## config.mk

```make
export PLATFORM = ihp-sg13g2
export DESIGN_NAME = swan_column_loader
export DESIGN_NICKNAME = d
export VERILOG_FILES = /design/src/rtl/swan_pkg.sv /design/src/rtl/swan_column_loader.sv
export SDC_FILE = /design/constraint.sdc
export NUM_CORES = 1
export LEC_CHECK = 0
export BUFFER_PORTS_ARGS = -buffer_cell sg13g2_buf_4
export CAP_MARGIN = 20
export CORE_AREA = 18 18 119 122
export CTS_CLUSTER_SIZE = 8
export DETAILED_ROUTE_END_ITERATION = 8
export DIE_AREA = 0 0 137 140
export PLACE_DENSITY = 0.77
export SYNTH_ARGS = -nofsm -noshare
export SYNTH_HDL_FRONTEND = slang
export SYNTH_SLANG_ARGS = --single-unit
```

## constraint.sdc

```tcl
create_clock -name clk -period 1.12 [get_ports clk]
set_input_delay 0.056 -clock clk [delete_from_list [all_inputs] [get_ports clk]]
set_output_delay 0.056 -clock clk [all_outputs]
set_load 0.05 [all_outputs]
```

## src/rtl/swan_pkg.sv

```systemverilog
// Shared SWAN datapath constants, column-state encoding and half-block type.
package swan_pkg;

  localparam int BLOCK_SIZE  = 64;
  localparam int SIDE_SIZE   = BLOCK_SIZE / 2;
  localparam int COLUMN_SIZE = SIDE_SIZE / 4;

  typedef enum logic [1:0] {
    C0 = 2'd0,
    C1 = 2'd1,
    C2 = 2'd2,
    C3 = 2'd3
  } col_state_e;

  typedef logic [0:SIDE_SIZE-1] swan_half_t;

endpackage

```

## src/rtl/swan_column_loader.sv

```systemverilog
// Assembles four byte columns into a half-block, XORs in the round subkey and
// offers the result to serial_rho over a single-slot valid/ready register.
//
// state | meaning
// C0    | waiting for column 0 (most significant byte)
// C1    | waiting for column 1
// C2    | waiting for column 2
// C3    | waiting for column 3; acceptance completes the word
module swan_column_loader #(
  parameter int BLOCK_SIZE  = swan_pkg::BLOCK_SIZE,
  parameter int SIDE_SIZE   = BLOCK_SIZE / 2,
  parameter int COLUMN_SIZE = SIDE_SIZE / 4
) (
  input  logic                   clk,
  input  logic                   rst_n,
  input  logic                   clr,
  input  logic [0:COLUMN_SIZE-1] col_in,
  input  logic                   col_valid,
  output logic                   col_ready,
  input  logic [0:SIDE_SIZE-1]   rk,
  output logic [0:SIDE_SIZE-1]   x_out,
  output logic                   x_valid,
  input  logic                   x_ready,
  output logic [1:0]             col_idx
);
  import swan_pkg::*;

  col_state_e                          state;
  logic [0:SIDE_SIZE-COLUMN_SIZE-1]    acc;
  logic                                col_fire;

  // The 4th column may land only if the output slot is free or draining now.
  assign col_ready = !clr && (state != C3 || !x_valid || x_ready);
  assign col_fire  = col_valid && col_ready;
  assign col_idx   = state;

  always_ff @(posedge clk or negedge rst_n) begin
    if (!rst_n) begin
      state   <= C0;
      acc     <= '0;
      x_out   <= '0;
      x_valid <= 1'b0;
    end else if (clr) begin
      state   <= C0;
      acc     <= '0;
      x_out   <= '0;
      x_valid <= 1'b0;
    end else begin
      if (x_valid && x_ready) begin
        x_valid <= 1'b0;
      end
      if (col_fire) begin
        case (state)
          C3: begin
            x_out   <= {acc, col_in} ^ rk;
            x_valid <= 1'b1;
            state   <= C0;
          end
          default: begin
            acc[int'(state)*COLUMN_SIZE +: COLUMN_SIZE] <= col_in;
            state <= col_state_e'(state + 2'd1);
          end
        endcase
      end
    end
  end

endmodule

```

==> out/qor.csv, run 1 <==
metric,value,unit
outcome,finished with violations,
violations,max-fanout violations,
crit_buf_inv,2,
p_int,4.26,mW
ys_seq_area_share,54.4,%
p_leak,231,nW
power_frac_seq,57.6,%
n_tap_cell,0,
placed_cells,391,
endpoint,col_ready,
top_usage_layer,Metal2,
ys_top_cells_by_area,"dfrbpq_1, a221oi_1, xor2_1",
post-place-ws,72.5,ps
die_w,137,microns
worst_slew_pin_slew,305,ps
vias,2539,
htreeDepth,4,
maxCapViolCount,0,
stdcell_count,451,
dr.pass1.iters,4,
grt_max_degree,17,
crit_family,buffers and inverters,
clk_pin_slew,30,ps
diodes,0,
drt-vias-per-instance,5.63,
slowest_delay,210,ps
cp-startpoint,x_valid$_DFF_PN0_,
drv_slew,0,
nFillCells,426,
drc,0,
clk_path_buf_depth,2,
reg2reg_setup_slack,90,ps
drt_iter0_drc,126,
clkPwrFrac,33.0,%
cp.depth,4,
cp_max_fo,7,
fin_nets,493,
clock_sinks,59,
yosys.area.top_type_share,54.4,%
cpMaxStageDelayCell,dfrbpq_1,
synth_fp_nets,331,
grt_pass1_vias,2712,
yosysUniqueCellTypes,21,
clock_skew,2.35,ps
dp_hpwl,8.73,mm
finalWorstPathRequiredPeriod,1070,ps
worstPathArrival,1010,ps
yosys.area.top_type,dfrbpq_1,
ioPinCount,81,
coreArea,10200,sq um
syn_area_per_cell,18.6,sq um
critical_path.cell_chain,nor2b_2 -> buf_2 -> a21oi_1 -> buf_4,
hold_viol_final,0,
timing.final.crit_share,95.3,%
pwr-share-comb,9.4,%
fin_setup_tns,0,ps
metal2_usage,22.3,%
synth.cell_area,5310,sq um
worstSetupPathType,flop to output port,
multiInputGateArea,2020,sq um
synthCells,286,
finalSetupViolations,0,
grt_util_metal3,12.7,%
cp-end-kind,output port,
antenna_left,0,
wl,11.7,mm
yosys_warnings,1,
area_growth,44.0,%
ctsRootBufferMaster,buf_4,
wl_per_cell,25.8,microns
power.switching,834,uW
worstPathRequired,1060,ps
insertion_delay,330,ps
grt_pass1_wl,18.0,mm
rr_worst_depth,6,
antenna_found_initial,0,
register_area,2890,sq um
use_metal4,0.741,%
track_usage,8.57,%
grt_setup_unrepaired,true,
dieHeight,140,microns
irDropWorstVdd,0.00508,V
numPortBuffers,80,
fmax,937,MHz
rr_startpoint,x_valid$_DFF_PN0_,
swShare,16.3,%
cts_buffers,17,
r2r-end,x_out[15]$_DFFE_PN0P_,
rows,27,
relSlewSlack,87.8,%
power_density,667,nW/um^2
gr-total-overflow,0,
drv_fanout,1,
tritoncts,built,
timing.final.ws_setup,52.6,ps
die_area,19200,sq um
ys_ff_latch,59,
gp_congestion,0.510,
layout-drive-gt1-share,25.5,%
worstHoldPathType,primary input to flop,
initial_core_util,51.9,%
cp-start-kind,flop,
-- layer usage --
metal / routed length [microns] / part of all wire, %
Metal4: 528 / 4.5
Metal2: 6200 / 53
Metal5: 1 / 0.0086
Metal3: 4930 / 42
-- worst register-to-register path: cells and delay by family (launching register included) --
family          cells  stage delay (ps)
compound gates      1              150
buf+inv             3              330
flops               1              210
simple gates        2              190
-- timing repair --
| item | 4_1_cts | 5_1_grt |
|---|---|---|
| hold buffers | 35 | 1 |
| resized for setup | 2 | 2 |
| setup buffers | 0 | 2 |
| endpoints found under the setup margin | 1 | 3 |
| hold endpoints to repair | 55 | 1 |
-- cell type report --
| class | instances | area share [%] |
|---|---|---|
| Sequential cell | 59 | 37.8 |
| Multi-Input combinational cell | 172 | 26.4 |
| Timing Repair Buffer | 165 | 28.0 |
| Clock buffer | 17 | 5.12 |
| Clock inverter | 5 | 0.356 |
| Inverter | 33 | 2.35 |
-- cells in the mapped netlist (all sizes together) --
cell type and count:
xor2 32, buf 22, nor2b 19, nor2 33
a221oi 32, nand2 1, o21ai 8, nor3 5
and2 2, nand3 9, mux2 16, dfrbpq 59
inv 33, nand2b 3, a21oi 12
-- worst min path at each step --
stage / startpoint / endpoint / slack (ps) / cells after the start
after detailed placement: col_valid / col_idx[0]$_DFFE_PN0P_ / 250 / 3
final: rk[28] / x_out[28]$_DFFE_PN0P_ / 10 / 4
after global routing: rk[28] / x_out[28]$_DFFE_PN0P_ / 10 / 4
after global placement: col_valid / col_idx[0]$_DFFE_PN0P_ / 250 / 3
after floorplan: rst_n / acc[0]$_DFFE_PN0P_ / 150 / 0
after CTS: rk[3] / x_out[3]$_DFFE_PN0P_ / 2 / 4
-- logic make-up after synthesis --
| logic type | synth area share [%] |
|---|---|
| DFF | 54.4 |
| and+or+nand+nor | 11.6 |
| buffers and inverters | 7.62 |
| muxes | 5.47 |
| AOI/OAI and AO/OA | 12.2 |
| xor gates and xnor gates | 8.75 |
-- placed cells by master (no fill, tap or decap) --
cell type,Yosys,final
buf_4,3,83
dfrbpq_1,59,59
inv_1,33,38
dlygate4sd3_1,0,36
buf_1,11,36
nor2_1,33,33
xor2_1,32,32
a221oi_1,32,32
nor2b_1,18,17
mux2_1,16,16
buf_8,2,16
a21oi_1,12,12
buf_2,6,11
nand3_1,9,9
o21ai_1,8,8
nor3_1,3,3
nor2b_2,1,2
and2_1,2,2
nand2b_1,2,2
nor3_2,2,2
nand2b_2,1,1
nand2_1,1,1
-- metrics by stage --
step	util (%)	power (mW)	cell area, sq um	hold slack, ps
5_1_grt	74.7	5.26	7650	13.9
2_1_floorplan	-	3.16	5310	153
3_5_place_dp	64.6	3.36	6610	254
3_3_place_gp	64.6	3.35	6610	250
6_report	74.7	5.10	7650	14.0
4_1_cts	74.3	5.12	7610	2.22
-- registers in the layout (all words and copies together), names as in the netlist --
| signal | cells |
|---|---|
| x_valid | 1 |
| acc | 24 |
| col_idx | 2 |
| x_out | 32 |
-- power groups by stage --
stage,combinational (mW),clock [mW],sequential (mW)
finish,0.479,1.68,2.93
global route,0.515,1.80,2.94
CTS,0.474,1.71,2.93
detailed placement,0.396,0,2.96
floorplan,0.173,0,2.99
global placement,0.389,0,2.96
Note: power is estimated with default switching activity, not from simulation.
==> run 2: changes to the inputs <==
clock period = 1.2 ns   (was 1.12 ns; I/O delays follow)
==> run 2 against run 1 <==
Against the previous run: the flow still finishes with violations (max-fanout violations); critical path depth is 1 higher; flip-flop and latch count stayed put; register-to-register slack better by 40 ps; clock skew is 0.95 ps higher; highest routed layer unchanged.
==> out/qor.csv, run 2 (synthesis results as in run 1) <==
metric,value,unit
coreArea,10200,sq um
cts_buffers,17,
dieHeight,140,microns
swShare,16.8,%
drc,0,
nFillCells,442,
register_area,2890,sq um
finalWorstPathRequiredPeriod,1070,ps
drv_fanout,1,
n_tap_cell,0,
drt_iter0_drc,207,
gp_congestion,0.505,
layout_commonest_cell,buf_4,
critical_path.cell_chain,nor2b_1 -> buf_1 -> buf_2 -> nor2_1 -> a221oi_1,
fmax,931,MHz
clock_sinks,59,
wl,12.4,mm
timing.final.crit_share,89.5,%
rows,27,
outcome,finished with violations,
power_density,627,nW/um^2
grt_setup_unrepaired,false,
initial_core_util,51.9,%
power_frac_seq,57.2,%
maxCapViolCount,0,
grt_max_degree,17,
dp_hpwl,8.95,mm
ioPinCount,81,
antenna_found_initial,0,
fin_nets,490,
gr-total-overflow,0,
violations,max-fanout violations,
cp-start-kind,flop,
clk_path_buf_depth,2,
irDropWorstVdd,0.00430,V
cp_max_fo,8,
numPortBuffers,80,
hold_ws,6.99,ps
area_growth,43.7,%
antenna_left,0,
grt_pass1_vias,2750,
cpMaxStageDelayCell,dfrbpq_1,
tritoncts,built,
slowest_delay,200,ps
die_area,19200,sq um
insertion_delay,330,ps
dr.pass1.iters,4,
largest_reg_flops,32,
grt_pass1_wl,19.3,mm
finalSetupViolations,0,
worst_slew_pin_slew,314,ps
p_leak,230,nW
fin_setup_tns,0,ps
hold_viol_final,0,
die_w,137,microns
layout-drive-gt1-share,24.3,%
relSlewSlack,87.5,%
multiInputGateArea,2020,sq um
drv_slew,0,
p_int,3.98,mW
worstPathRequired,1370,ps
drt-vias-per-instance,5.88,
vias,2634,
finalPower,4.78,mW
clock_skew,3.30,ps
worstHoldPathType,primary input to flop,
diodes,0,
pwr-share-comb,9.5,%
worstPathArrival,1240,ps
clkPwrFrac,33.3,%
ctsRootBufferMaster,buf_4,
worstSetupPathType,flop to flop,
htreeDepth,4,
crit_family,buffers and inverters,
crit_buf_inv,2,
power.switching,801,uW
layout_common_cells,"buf_4, dfrbpq_1, inv_1",
cp-end-kind,flop,
regMostFlops,x_out,
wl_per_cell,27.7,microns
clk_pin_slew,30,ps
track_usage,9.27,%
[run 2: cell types whose count changed in the layout (fill, tap and decap cells not counted), sizes merged]
cell	previous run	this run
buf	146	142
dlygate4sd3	36	37
[run 2: per-stage QoR]
step / setup WS [ps] / util [%] / cell area [sq um] / std cells
2_1_floorplan: 80.4 / - / 5310 / 286
3_3_place_gp: 248 / 64.5 / 6610 / 389
3_5_place_dp: 140 / 64.5 / 6610 / 389
4_1_cts: 131 / 74.4 / 7620 / 447
5_1_grt: 41.2 / 74.5 / 7630 / 448
6_report: 126 / 74.5 / 7630 / 448
[run 2: final timing paths]
kind	cells past startpoint	slack (ps)	from	to
setup / recovery	5	130	x_valid$_DFF_PN0_	x_out[15]$_DFFE_PN0P_
hold / removal	4	7	rk[14]	x_out[14]$_DFFE_PN0P_
setup reg to reg	5	130	x_valid$_DFF_PN0_	x_out[15]$_DFFE_PN0P_
hold reg to reg	2	310	x_out[21]$_DFFE_PN0P_	x_out[21]$_DFFE_PN0P_
max in group asynchronous	3	850	rst_n	acc[13]$_DFFE_PN0P_
min in group asynchronous	2	60	rst_n	acc[23]$_DFFE_PN0P_
[run 2: layer usage]
| metal | vias to the layer above | wire length (microns) | track usage [%] |
|---|---|---|---|
| Metal1 | 1341 | - | - |
| Metal2 | 1228 | 7130 | 25.9 |
| Metal3 | 60 | 4880 | 12.8 |
| Metal4 | 5 | 348 | 0.371 |
| Metal5 | - | 39 | 0 |
[run 2: cell type report]
| cell class | count | share of cell area (%) |
|---|---|---|
| inverters | 33 | 2.35 |
| clock inverters | 5 | 0.357 |
| clock buffers | 17 | 5.14 |
| multi-input cells | 172 | 26.4 |
| repair buffers | 162 | 27.9 |
| flip-flops and latches | 59 | 37.9 |
[run 2: worst reg2reg max path: stages, from the launching register on]
cell and delay, ps:
dfrbpq_1 200, nor2b_1 140, buf_1 160, buf_2 170, nor2_1 80, a221oi_1 180
[run 2: what timing repair did]
item                      4_1_cts  5_1_grt
setup buffers                   0        0
hold endpoints to repair       52        1
hold buffers                   36        1
resized for setup               0        0
[run 2: power by group through the flow]
stage          Clock [mW]  Combinational [mW]  Sequential [mW]
3_5_place_dp            0               0.370             2.76
6_report             1.59               0.454             2.74
4_1_cts              1.61               0.446             2.74
2_1_floorplan           0               0.161             2.79
3_3_place_gp            0               0.363             2.76
5_1_grt              1.70               0.487             2.74
==> run 3: changes to the inputs <==
ABC_AREA = 1   (was not set)
==> run 3 against run 2 <==
Against the previous run: the run still ends with max-fanout violations unresolved; largest cell class unchanged; synthesized cell count rose by 18%; design area increased by 0.81%; area after synthesis decreased by 0.14%; maximum frequency shrank 3.3%; register-to-register slack got worse by 40 ps; worst hold slack improved by 2.6 ps; cell count increased by 12%; combinational power rose by 100%; sequential share of layout area shrank 0.30 points; clock skew down 1.2 ps; power is 14% higher.
==> out/qor.csv, run 3 <==
metric,value,unit
outcome,finished with violations,
violations,max-fanout violations,
worstPathRequired,1420,ps
layout-drive-gt1-share,26.4,%
ys_ff_latch,59,
maxCapViolCount,0,
die_area,19200,sq um
synth_ff_type,dfrbpq_1,
grt_pass1_vias,2856,
cp-end-kind,flop,
syn_area_per_cell,15.7,sq um
hold_viol_final,0,
n_tap_cell,0,
drv_slew,0,
grt_max_degree,17,
ys_seq_area_share,54.5,%
diodes,0,
drt_iter0_drc,167,
stdcell_count,503,
synth.cell_area,5300,sq um
dieHeight,140,microns
p_leak,232,nW
worstSetupPathType,flop to flop,
cp_max_fo,8,
cp-start-kind,flop,
drt-vias-per-instance,5.37,
yosys.area_share.simple,23.2,%
multiInputGateArea,2050,sq um
rr_worst_depth,7,
synthCells,337,
hold_path_depth,4,
clk_pin_slew,30,ps
area_growth,45.1,%
synthTopCellsByCount,"nand2_1, dfrbpq_1, o21ai_1, nand3_1, inv_1",
dpl_cell_area,6570,sq um
clock_sinks,59,
synth-xor-area-share,2.19,%
synth_compound_area_share,13.2,%
irDropWorstVdd,0.00850,V
dp_hpwl,8.39,mm
ctsRootBufferMaster,buf_4,
coreArea,10200,sq um
fmax,901,MHz
gr-total-overflow,0,
placed_cells,438,
worst_slew_pin_slew,251,ps
yosys.area.top_type,dfrbpq_1,
regMostFlops,x_out,
wl_per_cell,22.3,microns
post-place-ws,83.3,ps
drc,0,
tritoncts,built,
finalSetupViolations,0,
grt_pass1_wl,18.2,mm
dr.pass1.iters,4,
wl,11.2,mm
synth_mux_area_share,0,%
power_density,708,nW/um^2
relSlewSlack,90.0,%
antenna_left,0,
timing.final.crit_share,92.5,%
yosys_warnings,1,
nFillCells,424,
gp_congestion,0.524,
layout_commonest_cell,buf_4,
cts_buffers,17,
fin_setup_tns,0,ps
layout_common_cells,"buf_4, nand2_1, dfrbpq_1",
largest_reg_flops,32,
clock_skew,2.06,ps
ioPinCount,81,
worstPathArrival,1330,ps
worstHoldPathType,primary input to flop,
final_area,7690,sq um
synth_fp_nets,382,
drv_fanout,1,
fin_nets,545,
ys_top_cells_by_area,"dfrbpq_1, nand2_1, o21ai_1",
finalWorstPathRequiredPeriod,1110,ps
rows,27,
yosysUniqueCellTypes,16,
track_usage,8.53,%
die_w,137,microns
vias,2702,
clk_path_buf_depth,2,
yosys.area.top_type_share,54.5,%
numPortBuffers,80,
insertion_delay,330,ps
register_area,2890,sq um
grt_setup_unrepaired,false,
synth.most_common_cell,nand2_1,
antenna_found_initial,0,
htreeDepth,4,
synth_comb_area_leader,simple AND/OR/NAND/NOR gates,
timing.final.ws_setup,90.1,ps
initial_core_util,51.8,%
[run 3: cell types whose count changed after synthesis, sizes merged, moves of 3 or more]
cell / change
nand2: +96
o21ai: +41
nor2: -30
a21oi: +16
nor3: -5
nand4: +4
nor2b: -11
mux2: -16
a221oi: -32
nand3: +24
nand2b: -3
buf: -8
xor2: -24
[run 3: repair_timing]
item,4_1_cts,5_1_grt
resized for setup,0,1
setup buffers,0,0
hold buffers,43,0
hold endpoints to repair,37,0
endpoints found under the setup margin,0,7
[run 3: final cells by class]
| cell class | count | share of cell area [%] |
|---|---|---|
| sequential | 59 | 37.6 |
| inverter | 34 | 2.52 |
| clock inverter | 5 | 0.354 |
| clock buffer | 17 | 5.09 |
| timing repair buffer | 158 | 27.9 |
| multi-input combinational | 230 | 26.6 |
[run 3: power breakdown]
group,internal (mW),switching (mW),total [mW]
registers,2.89,0.0846,2.97
logic,0.396,0.514,0.911
clock network,1.01,0.551,1.57
[run 3: logic make-up after synthesis]
family          after synthesis
simple gates                145
compound gates               77
flops                        59
buf+inv                      48
xor+xnor                      8
[run 3: path summary, 6_finish.rpt]
path                                         from                     to  slack (ps)
min in group asynchronous                   rst_n  x_out[22]$_DFFE_PN0P_         370
hold / removal                          col_in[3]     acc[3]$_DFFE_PN0P_          10
hold reg to reg             x_out[30]$_DFFE_PN0P_  x_out[30]$_DFFE_PN0P_         300
setup / recovery           col_idx[1]$_DFFE_PN0P_  x_out[19]$_DFFE_PN0P_          90
setup reg to reg           col_idx[1]$_DFFE_PN0P_  x_out[19]$_DFFE_PN0P_          90
max in group asynchronous                   rst_n     acc[5]$_DFFE_PN0P_         460
[run 3: through the flow]
stage / total power [mW] / hold WS (ps) / util (%)
detailed placement: 3.80 / 276 / 64.2
CTS: 5.47 / 8.19 / 75.1
global route: 5.66 / 3.97 / 75.1
floorplan: 3.44 / 157 / -
finish: 5.45 / 9.57 / 75.1
global placement: 3.78 / 279 / 64.2
[run 3: worst max-delay path, stage by stage, from the launching register on]
cell	delay, ps
dfrbpq_1	230
nand2_2	80
inv_2	40
nand4_1	160
buf_2	180
buf_1	160
nand3_1	80
nand2_1	50
[run 3: routing by layer]
layer   vias to the layer above  GRT usage (%)  wire length (microns)  share of wire [%]
Metal3                       48           12.6                   4600                 41
Metal4                        2              0                    241                2.2
Metal1                     1482              -                      -                  -
Metal2                     1170           23.0                   6320                 56
Metal5                        -              0                     33               0.29
